===== config.mk =====
export PLATFORM = asap7
export DESIGN_NAME = ram_arbiter_flat
export DESIGN_NICKNAME = d
export VERILOG_FILES = /design/src/rtl/ram_arb_pkg.sv /design/src/rtl/ram_arbiter_if.sv /design/src/rtl/rr_pick.sv /design/src/rtl/ram_arbiter.sv /design/src/flat_wrapper.sv
export SDC_FILE = /design/constraint.sdc
export NUM_CORES = 1
export LEC_CHECK = 0
export ABC_AREA = 0
export ABC_CLOCK_PERIOD_IN_PS = 322
export BUFFER_PORTS_ARGS = -buffer_cell BUFx4_ASAP7_75t_R
export CORE_MARGIN = 0.5
export CORE_UTILIZATION = 50
export CORNER = TC
export CTS_CLUSTER_SIZE = 40
export DETAILED_ROUTE_END_ITERATION = 8
export PLACE_DENSITY = 0.85
export REMOVE_ABC_BUFFERS = 1
export SYNTH_ARGS = -nofsm -noshare
export SYNTH_HDL_FRONTEND = slang
export SYNTH_SLANG_ARGS = --single-unit

===== constraint.sdc =====
# times in ps, capacitances in fF
create_clock -name clk -period 322 [get_ports clk]
set_clock_uncertainty 5 [all_clocks]
set_input_delay 64.4 -clock clk [delete_from_list [all_inputs] [get_ports clk]]
set_output_delay 64.4 -clock clk [all_outputs]
set_load 2 [all_outputs]

===== src/rtl/ram_arb_pkg.sv =====
// Shared types and constants for the RAM arbiter.
package ram_arb_pkg;

  typedef enum logic {
    IDLE   = 1'b0,
    ACCESS = 1'b1
  } state_e;

  localparam int unsigned ADDR_W = 32;

  // Index width for n requesters; never below 1 so index vectors stay legal.
  function automatic int unsigned calc_idw(input int unsigned n);
    return (n <= 1) ? 1 : $clog2(n);
  endfunction

endpackage


===== src/rtl/ram_arbiter_if.sv =====
// Requester-side request/response bundle for the RAM arbiter.
interface ram_arbiter_if
  import ram_arb_pkg::*;
#(
  parameter int unsigned NREQ   = 2,
  parameter int unsigned DWIDTH = 32
) ();

  logic [NREQ-1:0]        req_valid;
  logic [NREQ-1:0]        req_ready;
  logic [NREQ-1:0]        req_wr;
  logic [NREQ*ADDR_W-1:0] req_addr;
  logic [NREQ*DWIDTH-1:0] req_wdata;
  logic [NREQ-1:0]        rsp_valid;
  logic [DWIDTH-1:0]      rsp_rdata;

  // Arbiter side
  modport slave (
    input  req_valid, req_wr, req_addr, req_wdata,
    output req_ready, rsp_valid, rsp_rdata
  );

  // Requester side
  modport master (
    output req_valid, req_wr, req_addr, req_wdata,
    input  req_ready, rsp_valid, rsp_rdata
  );

endinterface


===== src/rtl/rr_pick.sv =====
// Rotating-mask priority picker: lowest requester at or above ptr wins, wrapping to
// the lowest overall. With ptr tied to zero it is a plain fixed-priority encoder.
module rr_pick
  import ram_arb_pkg::*;
#(
  parameter  int unsigned NREQ = 2,
  localparam int unsigned IDW  = calc_idw(NREQ)
) (
  input  logic [NREQ-1:0] req,
  input  logic [IDW-1:0]  ptr,
  output logic [NREQ-1:0] grant,
  output logic [IDW-1:0]  idx
);

  logic [NREQ-1:0] mask;
  logic [NREQ-1:0] sel;
  logic            found;

  // Mask off requesters below the pointer; fall back to the full set if none remain.
  always_comb begin
    mask  = '0;
    grant = '0;
    idx   = '0;
    found = 1'b0;
    for (int i = 0; i < int'(NREQ); i++) begin
      mask[i] = (i >= int'(ptr));
    end
    sel = (|(req & mask)) ? (req & mask) : req;
    for (int i = 0; i < int'(NREQ); i++) begin
      if (sel[i] && !found) begin
        grant[i] = 1'b1;
        idx      = IDW'(i);
        found    = 1'b1;
      end
    end
  end

endmodule


===== src/rtl/ram_arbiter.sv =====
// Shares one single-port RAM among NREQ requesters, one access per cycle.
// Define ARB_RR_EN for round-robin arbitration; otherwise lowest index wins.
module ram_arbiter
  import ram_arb_pkg::*;
#(
  parameter int unsigned NREQ   = 2,
  parameter int unsigned DWIDTH = 32
) (
  input  logic              clk,
  input  logic              rst,
  ram_arbiter_if.slave      bus,
  output logic              mem_en,
  output logic              mem_wr,
  output logic [ADDR_W-1:0] mem_addr,
  output logic [DWIDTH-1:0] mem_wdata,
  input  logic [DWIDTH-1:0] mem_rdata
);

  localparam int unsigned IDW = calc_idw(NREQ);

  state_e            state_q, state_d;
  logic              mem_wr_q, mem_wr_d;
  logic [ADDR_W-1:0] mem_addr_q, mem_addr_d;
  logic [DWIDTH-1:0] mem_wdata_q, mem_wdata_d;
  logic [IDW-1:0]    id_q, id_d;
  logic [NREQ-1:0]   rsp_valid_q, rsp_valid_d;
  logic [DWIDTH-1:0] rsp_rdata_q, rsp_rdata_d;

  logic [NREQ-1:0]   grant;
  logic [IDW-1:0]    win_idx;
  logic [IDW-1:0]    ptr;
  logic              accept;
  logic              sel_wr;
  logic [ADDR_W-1:0] sel_addr;
  logic [DWIDTH-1:0] sel_wdata;

`ifdef ARB_RR_EN
  logic [IDW-1:0] ptr_q, ptr_d;

  // Pointer moves just past the winner on every accept.
  always_comb begin
    ptr_d = ptr_q;
    if (accept) begin
      ptr_d = (win_idx == IDW'(NREQ - 1)) ? '0 : win_idx + IDW'(1);
    end
  end

  // Round-robin pointer register.
  always_ff @(posedge clk) begin
    if (rst) ptr_q <= '0;
    else     ptr_q <= ptr_d;
  end

  assign ptr = ptr_q;
`else
  assign ptr = '0;
`endif

  rr_pick #(
    .NREQ (NREQ)
  ) u_pick (
    .req   (bus.req_valid),
    .ptr   (ptr),
    .grant (grant),
    .idx   (win_idx)
  );

  // Grant already implies valid, so ready never asserts without a request.
  assign bus.req_ready = rst ? '0 : grant;
  assign accept        = (|grant) && !rst;

  // Request mux for the winning requester.
  always_comb begin
    sel_wr    = bus.req_wr[win_idx];
    sel_addr  = bus.req_addr[ADDR_W*win_idx +: ADDR_W];
    sel_wdata = bus.req_wdata[DWIDTH*win_idx +: DWIDTH];
  end

  // FSM next state: accept in either state launches an access next cycle.
  always_comb begin
    state_d     = IDLE;
    mem_wr_d    = 1'b0;
    mem_addr_d  = mem_addr_q;
    mem_wdata_d = mem_wdata_q;
    id_d        = id_q;
    if (accept) begin
      state_d     = ACCESS;
      mem_wr_d    = sel_wr;
      mem_addr_d  = sel_addr;
      mem_wdata_d = sel_wdata;
      id_d        = win_idx;
    end
  end

  // Response: pulse the issuer's bit after the access cycle; reads capture RAM data.
  always_comb begin
    rsp_valid_d = '0;
    rsp_rdata_d = rsp_rdata_q;
    if (state_q == ACCESS) begin
      rsp_valid_d[id_q] = 1'b1;
      if (!mem_wr_q) rsp_rdata_d = mem_rdata;
    end
  end

  // State and output registers.
  always_ff @(posedge clk) begin
    if (rst) begin
      state_q     <= IDLE;
      mem_wr_q    <= 1'b0;
      mem_addr_q  <= '0;
      mem_wdata_q <= '0;
      id_q        <= '0;
      rsp_valid_q <= '0;
      rsp_rdata_q <= '0;
    end else begin
      state_q     <= state_d;
      mem_wr_q    <= mem_wr_d;
      mem_addr_q  <= mem_addr_d;
      mem_wdata_q <= mem_wdata_d;
      id_q        <= id_d;
      rsp_valid_q <= rsp_valid_d;
      rsp_rdata_q <= rsp_rdata_d;
    end
  end

  // Gate enables with rst so an access in flight when reset hits never writes the RAM.
  assign mem_en        = (state_q == ACCESS) && !rst;
  assign mem_wr        = mem_wr_q && !rst;
  assign mem_addr      = mem_addr_q;
  assign mem_wdata     = mem_wdata_q;
  assign bus.rsp_valid = rsp_valid_q;
  assign bus.rsp_rdata = rsp_rdata_q;

endmodule

===== src/flat_wrapper.sv =====
// flat-port wrapper written by rule: the top's interface ports become plain ports
module ram_arbiter_flat import ram_arb_pkg::*;
#(
  parameter int unsigned NREQ   = 2,
  parameter int unsigned DWIDTH = 32
)
  (clk, rst, mem_en, mem_wr, mem_addr, mem_wdata, mem_rdata, bus_req_valid, bus_req_wr, bus_req_addr, bus_req_wdata, bus_req_ready, bus_rsp_valid, bus_rsp_rdata);
  ram_arbiter_if #(.NREQ(NREQ), .DWIDTH(DWIDTH)) bus_i ();
  input  logic clk;
  input  logic rst;
  output logic mem_en;
  output logic mem_wr;
  output logic [ADDR_W-1:0] mem_addr;
  output logic [DWIDTH-1:0] mem_wdata;
  input  logic [DWIDTH-1:0] mem_rdata;
  input wire logic [$bits(bus_i.req_valid)-1:0] bus_req_valid;
  input wire logic [$bits(bus_i.req_wr)-1:0] bus_req_wr;
  input wire logic [$bits(bus_i.req_addr)-1:0] bus_req_addr;
  input wire logic [$bits(bus_i.req_wdata)-1:0] bus_req_wdata;
  output wire logic [$bits(bus_i.req_ready)-1:0] bus_req_ready;
  output wire logic [$bits(bus_i.rsp_valid)-1:0] bus_rsp_valid;
  output wire logic [$bits(bus_i.rsp_rdata)-1:0] bus_rsp_rdata;
  assign bus_i.req_valid = bus_req_valid;
  assign bus_i.req_wr = bus_req_wr;
  assign bus_i.req_addr = bus_req_addr;
  assign bus_i.req_wdata = bus_req_wdata;
  assign bus_req_ready = bus_i.req_ready;
  assign bus_rsp_valid = bus_i.rsp_valid;
  assign bus_rsp_rdata = bus_i.rsp_rdata;
  ram_arbiter #(.NREQ(NREQ), .DWIDTH(DWIDTH)) u_core (.clk(clk), .rst(rst), .bus(bus_i), .mem_en(mem_en), .mem_wr(mem_wr), .mem_addr(mem_addr), .mem_wdata(mem_wdata), .mem_rdata(mem_rdata));
endmodule

==> summary.md, run 1 <==
| Metric | Value |
|---|---|
| First drt pass iteration count | `4` |
| Placed instance area | `97.0 sq um` |
| Sequential share of power | `45.5%` |
| Final Hold Fails | `0` |
| Final Critical Period | `260 ps` |
| Period utilization | `80.9%` |
| Outcome | `finished clean` |
| Number of synthesized register bits | `101` |
| DR iter-0 viols | `156` |
| Worst vdd ir | `0.00383 V` |
| R2r endpoint | `u_core.bus.rsp_rdata[8]` |
| FMAX | `3.84 GHz` |
| DR vias/cell | `6.65` |
| Tightest Pin Transition | `110 ps` |
| Final nets | `993` |
| Die width | `12.9 um` |
| YS warnings | `1` |
| Hold Startpoint | `rst` |
| CTS tree | `built` |
| Total Routing Usage GR | `12.8%` |
| Post-synthesis sequential area ratio | `41.8%` |
| Global-route wire length before repair | `2710 um` |
| Syn avg cell area | `0.120 sq um` |
| HP Class | `primary input to flip-flop` |
| # clock sinks | `101` |
| FP Rows | `43` |
| Worst Setup EP | `mem_en` |
| # resized after CTS | `0` |
| Worst-case reg-to-reg path depth | `3` |
| Total gr overflow | `0` |
| Hold_ws | `23.9 ps` |
| CTS H-Tree Depth | `3` |
| Netlist Area Pre-Place | `70.4 sq um` |
| Number of I/O port buffers | `267` |
| Critical path arrival | `191 ps` |
| CTS Hold Bufs | `0` |
| Initial Util | `51.5%` |
| Sw frac | `24.9%` |
| M2 WL | `622 um` |
| Root Buffer | `BUFx4` |
| Logic pwr share | `26.4%` |
| Num CTS Buffers | `9` |
| Switching power | `227 uW` |
| Final Cell Area | `99.2 sq um` |
| Nature of the critical path endpoint | `primary output` |
| Final GP Congestion | `0.592` |
| Max-slew violations | `0` |
| Diode count | `0` |
| RSZ-0062 raised after global routing | `no` |
| R2r setup slk | `105 ps` |
| M4 WL | `293 um` |
| Power Internal | `683 uW` |
| Die ar. | `165 sq um` |
| PwrDens | `9170 nW/um^2` |
| Clk pwr share | `28.1%` |
| CTS clk-pin slew, worst paths | `29 ps` |
| Start point of the critical path | `u_core.state_q` |
| Worst Setup Start Kind | `flip-flop` |
| # Max-Cap Violations | `0` |
| Residual DRC count | `0` |
| Area grow syn2layout | `41.0%` |
| Slew HR | `65.6%` |
| Final ANT Viol Nets | `0` |
| Crit Path Class | `flip-flop to primary output` |
| Die span in y | `12.9 um` |
| Required @ worst endpoint | `253 ps` |
| Vias in the first global route | `5817` |
| Wire per inst | `1.91 um` |
| Wirelength, routed | `1760 um` |
| Skew-Pair Late Insertion Delay | `66 ps` |
| CP Max Fanout | `4` |
| Pin count of the biggest net entering global routing | `65` |
| Share of cells above drive strength 1 | `55.5%` |
| Post-DP HPWL | `1310 um` |
| # IOs | `268` |
| Core area | `137 sq um` |
| DR vias | `6106` |
| Worst r2r src | `u_core.state_q` |
| Maximum clock path buffer count | `2` |
| Final setup violation count | `0` |
| Yosys cell types | `15` |
| Leakage power | `93.0 nW` |
| Post-CTS Setup Inserts | `0` |
| M3 WL | `749 um` |
| Post-synthesis cell count | `585` |
[logic make-up after synthesis]
logic type	count (synthesis)	synth area share (%)
buffers and inverters	151	12.8
AOI/OAI and AO/OA	100	16.4
DFF	101	41.8
and+or+nand+nor	233	29.0
[state kept, by name, indices dropped and copies added, names as in the netlist]
register and count:
u_core.state_q 1, u_core.mem_addr 32, u_core.mem_wr_q 1, u_core.bus.rsp_valid 2, u_core.mem_wdata 32, u_core.id_q 1, u_core.bus.rsp_rdata 32
[Yosys cell counts]
library cell,n,area (sq um)
OA21x2,3,0.306
BUFx6f,6,0.875
INVx1,102,4.46
INVx2,1,0.0583
OR3x1,96,8.40
DFFHQNx1,101,29.5
BUFx12f,2,0.525
BUFx2,36,2.62
AND3x1,2,0.175
AO21x1,2,0.175
NOR2x1,68,5.95
OA211x2,95,11.1
BUFx3,1,0.0875
BUFx4f,3,0.350
AND2x2,67,5.86
[metrics by stage]
stage | instances | power (mW) | setup slack, ps | TNS [ps] | utilization [%]
global route | 918 | 0.932 | 53.1 | 0 | 72.6
detailed placement | 902 | 0.669 | 51.7 | 0 | 71.0
CTS | 918 | 0.913 | 60.2 | 0 | 72.6
floorplan | 537 | 0.541 | -31.3 | -364 | -
finish | 918 | 0.910 | 61.6 | 0 | 72.6
global placement | 902 | 0.666 | 54.9 | 0 | 71.0
[placed cells by master (no fill, tap or decap)]
cell type	n
DFFHQNx1	101
OR3x1	96
BUFx3	9
INVx2	2
AND3x1	2
AO21x1	2
INVx1	101
BUFx4	276
BUFx24	1
OA211x2	95
BUFx6f	2
BUFx2	1
NOR2x1	68
OA21x2	3
AND2x2	67
BUFx10	4
BUFx4f	2
[critical path, cell delays in order, from the launching register on]
cell	delay (ps)
DFFHQNx1	70
NOR2x1	22
BUFx4	31
[power groups by stage]
stage	Sequential (mW)	Clock [mW]	Combinational (mW)
3_5_place_dp	0.429	0	0.240
5_1_grt	0.416	0.267	0.250
4_1_cts	0.415	0.258	0.241
2_1_floorplan	0.429	0	0.112
6_report	0.414	0.255	0.240
3_3_place_gp	0.429	0	0.237
[worst min-delay path by stage]
stage | end | slack, ps | cells after the start
2_1_floorplan | u_core.bus.rsp_valid[0] | 57 | 1
3_3_place_gp | u_core.bus.rsp_valid[0] | 59 | 1
3_5_place_dp | u_core.bus.rsp_valid[0] | 59 | 1
4_1_cts | u_core.bus.rsp_valid[1] | 22 | 3
5_1_grt | u_core.bus.rsp_valid[1] | 20 | 3
6_report | u_core.bus.rsp_valid[1] | 24 | 3
[area by class of cell]
cell class	count	area (sq um)
repair buffers	279	28.5
multi-input cells	333	31.9
well taps	86	2.51
flip-flops and latches	101	29.5
fillers	708	37.4
clock buffers	16	2.27
inverters	103	4.53
[routing by layer]
metal	part of all wire, %	global-route usage (%)	vias up
M4	17	6.94	130
M7	0	0	-
M1	-	-	2384
M5	5.2	4.81	0
M2	35	28.2	3060
M3	43	23.3	532
M6	0	0	0
No activity file was read; power rests on OpenSTA's default activity.
==> inputs of run 2 (changes only) <==
ABC_CLOCK_PERIOD_IN_PS = 220   (was 322)
CORE_UTILIZATION = 43   (was 50)
PLACE_DENSITY = 0.78   (was 0.85)
clock period = 220 ps   (was 322 ps; I/O delays follow)
==> summary.md, run 2 (synthesized netlist as in run 1, its figures left out) <==
| Metric | Value |
|---|---|
| Tightest Pin Transition | `91.8 ps (was 110 ps)` |
| Vias in the first global route | `6110 (was 5817)` |
| Nature of the critical path endpoint | `primary output (unchanged)` |
| Final Power | `1.30 mW (was 910 uW)` |
| Worst Setup Start Kind | `flip-flop (unchanged)` |
| DR vias | `6400 (was 6106)` |
| DR vias/cell | `6.50 (was 6.65)` |
| Final Cell Area | `105 sq um (was 99.2 sq um)` |
| Slew HR | `71.3% (was 65.6%)` |
| R2r setup slk | `16 ps (was 105 ps)` |
| FP Rows | `47 (was 43)` |
| Number of I/O port buffers | `267 (unchanged)` |
| Pin count of the biggest net entering global routing | `60 (was 65)` |
| Share of cells above drive strength 1 | `58.5% (was 55.5%)` |
| Final ANT Viol Nets | `0 (unchanged)` |
| TNS Setup | `-0.776 ps (was 0 ps)` |
| Global-route wire length before repair | `2860 um (was 2710 um)` |
| # IOs | `268 (unchanged)` |
| Worst-case reg-to-reg path depth | `4 (was 3)` |
| First drt pass iteration count | `3 (was 4)` |
| Final nets | `1052 (was 993)` |
| Final GP Congestion | `0.571 (was 0.592)` |
| Area grow syn2layout | `49.8% (was 41.0%)` |
| Worst Setup EP | `mem_en (unchanged)` |
| Die span in y | `13.8 um (was 12.9 um)` |
| # Max-Cap Violations | `0 (unchanged)` |
| Placed cells | `917 (was 902)` |
| Leakage power | `102 nW (was 93.0 nW)` |
| Final Critical Period | `221 ps` |
| Total Routing Usage GR | `11.5% (was 12.8%)` |
| Commonest cells after routing, fill and taps aside | `BUFx4 (212), INVx1 (101), DFFHQNx1 (101) (was BUFx4 (276), INVx1 (101), DFFHQNx1 (101))` |
| Violated checks | `setup timing` |
| M4 WL | `275 um (was 293 um)` |
| Final setup violation count | `1 (was 0)` |
| Diode count | `0 (unchanged)` |
| Required @ worst endpoint | `171 ps (was 253 ps)` |
| HP Class | `primary input to flip-flop (unchanged)` |
| Total gr overflow | `0 (unchanged)` |
| DR iter-0 viols | `84 (was 156)` |
| Initial Util | `43.5% (was 51.5%)` |
| Placed instance area | `98.4 sq um (was 97.0 sq um)` |
| Residual DRC count | `0 (unchanged)` |
| Num CTS Buffers | `9 (unchanged)` |
| Slowest CP cell | `DFFHQNx1 (unchanged)` |
| Die width | `13.8 um (was 12.9 um)` |
| Post-DP HPWL | `1350 um (was 1310 um)` |
| CTS tree | `built (unchanged)` |
| Outcome | `complete, but fails checks (was finished clean)` |
| CTS clk-pin slew, worst paths | `32 ps (was 29 ps)` |
| Period utilization | `100%` |
| M2 WL | `651 um (was 622 um)` |
| Worst vdd ir | `0.00373 V (was 0.00383 V)` |
| Hold_ws | `5.65 ps (was 23.9 ps)` |
| Critical path arrival | `172 ps (was 191 ps)` |
| M3 WL | `830 um (was 749 um)` |
| CP Max Fanout | `2 (was 4)` |
| Worst-path cell chain | `NOR2x1 > BUFx4f (was NOR2x1 > BUFx4)` |
| Setup WS post-layout | `-0.776 ps (was 61.6 ps)` |
| RSZ-0062 raised after global routing | `yes (was no)` |
| Most common cell after layout, fill and taps aside | `BUFx4 (unchanged)` |
| PwrDens | `12300 nW/um^2 (was 9170 nW/um^2)` |
| Fin cells | `985 (was 918)` |
| Final Hold Fails | `0 (unchanged)` |
| Root Buffer | `BUFx4 (unchanged)` |
| Max-slew violations | `0 (unchanged)` |
| Skew-Pair Late Insertion Delay | `67 ps (was 66 ps)` |
| FMAX | `4.53 GHz` |
| CTS H-Tree Depth | `3 (unchanged)` |
| Core area | `162 sq um (was 137 sq um)` |
| Critical Path Max Stage Delay | `62 ps (was 70 ps)` |
| Crit Path Class | `flip-flop to primary output (unchanged)` |
| Start point of the critical path | `u_core.state_q (unchanged)` |
| Worst slack, placed | `-0.104 ps (was 51.7 ps)` |
| # clock sinks | `101 (unchanged)` |
| Wirelength, routed | `1850 um (was 1760 um)` |
| R2r endpoint | `u_core.bus.rsp_rdata[15] (was u_core.bus.rsp_rdata[8])` |
| Wire per inst | `1.88 um (was 1.91 um)` |
| Core utilization of the finished layout | `65.2% (was 72.6%)` |
| Maximum clock path buffer count | `2 (unchanged)` |
| Worst r2r src | `u_core.state_q (unchanged)` |
| Die ar. | `190 sq um (was 165 sq um)` |
==> run 2: layer usage <==
metal / share of wire (%) / track usage [%] / vias up
M6: 0.054 / 0 / 0
M3: 45 / 20.2 / 532
M1: - / - / 2502
M7: 0 / 0 / -
M5: 4.8 / 4.58 / 2
M4: 15 / 6.33 / 129
M2: 35 / 25.7 / 3235
==> run 2: worst max-delay path: cells and delay by family, from the launching register on <==
| family | cells | cell delay, ps |
|---|---|---|
| flops | 1 | 62 |
| buf+inv | 1 | 23 |
| simple gates | 1 | 19 |
==> run 2: cell type report <==
type                            count  area [sq um]
Multi-Input combinational cell    333          31.9
Tap cell                           94          2.74
Timing Repair Buffer              338          35.2
Clock inverter                      5         0.408
Clock buffer                       11          1.20
Inverter                          103          4.53
Fill cell                         830          56.3
Sequential cell                   101          29.5
==> run 2: what timing repair did <==
item | in CTS | in global routing
gates resized for setup | 5 | 59
hold buffers | 1 | 1
pin swaps | 2 | 0
setup buffers | 5 | 45
endpoints found under the setup margin | 9 | 82
endpoints found under the hold margin | 1 | 1
==> run 2: how the worst min path moves through the flow <==
| stage | from | to | slack (ps) | depth (start not counted) |
|---|---|---|---|---|
| finish | bus_req_wdata[14] | u_core.mem_wdata[14] | 6 | 2 |
| global route | bus_req_wdata[30] | u_core.mem_wdata[30] | 0.1 | 2 |
| global placement | u_core.id_q | u_core.bus.rsp_valid[0] | 58 | 1 |
| floorplan | rst | u_core.bus.rsp_valid[1] | 47 | 2 |
| detailed placement | u_core.id_q | u_core.bus.rsp_valid[0] | 60 | 1 |
| CTS | bus_req_wdata[11] | u_core.mem_wdata[11] | 4 | 2 |
==> run 2: where the power goes <==
group	switching, mW	leakage (nW)	internal [mW]
clock	0.187	1.91	0.108
sequential	0.0199	22.9	0.583
combinational	0.149	76.8	0.249
total	0.356	102	0.940
==> inputs of run 3 (changes only) <==
--- a/constraint.sdc
+++ b/constraint.sdc
@@ -5,2 +5,2 @@
 set_output_delay 44 -clock clk [all_outputs]
-set_load 2 [all_outputs]
+set_load 1 [all_outputs]
==> summary.md, run 3 (synthesized netlist as in run 1, its figures left out) <==
| Metric | Value |
|---|---|
| Outcome | `finished clean (was complete, but fails checks)` |
| Final Critical Period | `217 ps (was 221 ps)` |
| CP Max Fanout | `2 (unchanged)` |
| Nature of the critical path endpoint | `primary output (unchanged)` |
| Die span in y | `13.8 um (unchanged)` |
| Leakage power | `99.8 nW (was 102 nW)` |
| Num CTS Buffers | `9 (unchanged)` |
| M2 WL | `632 um (was 651 um)` |
| Total Routing Usage GR | `11.2% (was 11.5%)` |
| Multi-input logic area | `31.9 sq um (unchanged)` |
| Final nets | `1035 (was 1052)` |
| Final Hold Fails | `0 (unchanged)` |
| Fillcell total | `826 (was 830)` |
| Start point of the critical path | `u_core.state_q (unchanged)` |
| Critical Path Max Stage Delay | `63 ps (was 62 ps)` |
| Placed cells | `916 (was 917)` |
| Diode count | `0 (unchanged)` |
| Wirelength, routed | `1800 um (was 1850 um)` |
| M3 WL | `803 um (was 830 um)` |
| Wire per inst | `1.86 um (was 1.88 um)` |
| Slew HR | `76.1% (was 71.3%)` |
| Hold Startpoint | `bus_req_wdata[20] (was bus_req_wdata[14])` |
| Number of I/O port buffers | `267 (unchanged)` |
| Die width | `13.8 um (unchanged)` |
| Initial Util | `43.5% (unchanged)` |
| Post-DP HPWL | `1350 um (about the same)` |
| Required @ worst endpoint | `171 ps (about the same)` |
| RSZ-0062 raised after global routing | `yes (unchanged)` |
| Crit Path Class | `flip-flop to primary output (unchanged)` |
| FP Rows | `47 (unchanged)` |
| Worst Setup Start Kind | `flip-flop (unchanged)` |
| Worst slack, placed | `1.30 ps (was -0.104 ps)` |
| Area grow syn2layout | `47.9% (was 49.8%)` |
| Total gr overflow | `0 (unchanged)` |
| # IOs | `268 (unchanged)` |
| Core area | `162 sq um (unchanged)` |
| Share of cells above drive strength 1 | `57.7% (was 58.5%)` |
| Vias in the first global route | `6099 (was 6110)` |
| Max-slew violations | `0 (unchanged)` |
| Worst r2r src | `u_core.state_q (unchanged)` |
| Tightest Pin Transition | `76.5 ps (was 91.8 ps)` |
| M4 WL | `271 um (was 275 um)` |
| Placed instance area | `98.7 sq um (was 98.4 sq um)` |
| Final ANT Viol Nets | `0 (unchanged)` |
| Final Power | `1.31 mW (was 1.30 mW)` |
| DR iter-0 viols | `165 (was 84)` |
| Final Cell Area | `104 sq um (was 105 sq um)` |
| # clock sinks | `101 (unchanged)` |
| Pin count of the biggest net entering global routing | `57 (was 60)` |
| Fin cells | `968 (was 985)` |
| Period utilization | `98.4% (was 100%)` |
| Register area | `29.5 sq um (unchanged)` |
| CTS clk-pin slew, worst paths | `31 ps (was 32 ps)` |
| Setup WS post-layout | `3.44 ps (was -0.776 ps)` |
| Worst path bufs/invs | `1 (unchanged)` |
| R2r setup slk | `15 ps (was 16 ps)` |
| FMAX | `4.62 GHz (was 4.53 GHz)` |
| Crit path max-delay family | `flip-flops (unchanged)` |
| First drt pass iteration count | `4 (was 3)` |
| Most common cell after layout, fill and taps aside | `BUFx4 (unchanged)` |
| Slowest CP cell | `DFFHQNx1 (unchanged)` |
| Die ar. | `190 sq um (unchanged)` |
| Maximum clock path buffer count | `2 (unchanged)` |
| CTS tree | `built (unchanged)` |
| Final setup violation count | `0 (was 1)` |
| Skew-Pair Late Insertion Delay | `66 ps (was 67 ps)` |
| # Max-Cap Violations | `0 (unchanged)` |
| PwrDens | `12600 nW/um^2 (was 12300 nW/um^2)` |
| Commonest cells after routing, fill and taps aside | `BUFx4 (256), INVx1 (101), DFFHQNx1 (101) (was BUFx4 (212), INVx1 (101), DFFHQNx1 (101))` |
| DR vias/cell | `6.47 (was 6.50)` |
| Residual DRC count | `0 (unchanged)` |
| Worst-path cell chain | `NOR2x1 > BUFx4f (unchanged)` |
| Root Buffer | `BUFx4 (unchanged)` |
| HP Class | `primary input to flip-flop (unchanged)` |
| Critical path arrival | `168 ps (was 172 ps)` |
| Final GP Congestion | `0.576 (was 0.571)` |
| CTS H-Tree Depth | `3 (unchanged)` |
| Global-route wire length before repair | `2820 um (was 2860 um)` |
| Worst vdd ir | `0.00398 V (was 0.00373 V)` |
| DR vias | `6265 (was 6400)` |
-- run 3: cell count changes in the layout (fill, tap and decap cells not counted), sizes merged --
cell / change
BUF: -13
INV: -4
-- run 3: power by group --
part / switching, mW / leakage [nW] / internal (mW) / total (mW)
clock: 0.178 / 2.58 / 0.164 / 0.342
combinational: 0.127 / 74.3 / 0.242 / 0.368
sequential: 0.0210 / 22.9 / 0.583 / 0.604
total: 0.325 / 99.8 / 0.989 / 1.31
-- run 3: worst paths after layout --
path,endpoint,cells past startpoint
setup / recovery,mem_en,2
hold / removal,u_core.mem_wdata[20],2
setup reg to reg,u_core.bus.rsp_rdata[6],4
hold reg to reg,u_core.bus.rsp_valid[0],1
-- run 3: final cells by class --
class / instances / area share, %
Sequential cell: 101 / 28.3
Timing Repair Buffer: 321 / 32.1
Multi-Input combinational cell: 333 / 30.7
Clock inverter: 1 / 0.0700
Inverter: 103 / 4.36
Tap cell: 94 / 2.63
Clock buffer: 15 / 1.85
-- run 3: metrics by stage --
stage	hold WS, ps	TNS (ps)	util (%)
2_1_floorplan	47.1	-8384	-
3_3_place_gp	59.0	0	61.0
3_5_place_dp	60.4	0	61.0
4_1_cts	0.267	0	62.3
5_1_grt	3.51	-9.44	64.4
6_report	7.09	0	64.4
-- run 3: timing repair --
action	4_1_cts	5_1_grt
hold buffers	0	1
endpoints found under the setup margin	2	51
hold endpoints to repair	0	1
resized for setup	1	19
pin swaps	2	1
setup buffers	1	34
-- run 3: per-layer routing --
| metal | track usage, % | vias to the layer above | share of wire (%) |
|---|---|---|---|
| M6 | 0 | 0 | 0 |
| M4 | 6.72 | 135 | 15 |
| M3 | 20.5 | 525 | 45 |
| M7 | 0 | - | 0 |
| M5 | 4.13 | 4 | 5.0 |
| M2 | 24.2 | 3133 | 35 |
| M1 | - | 2468 | - |
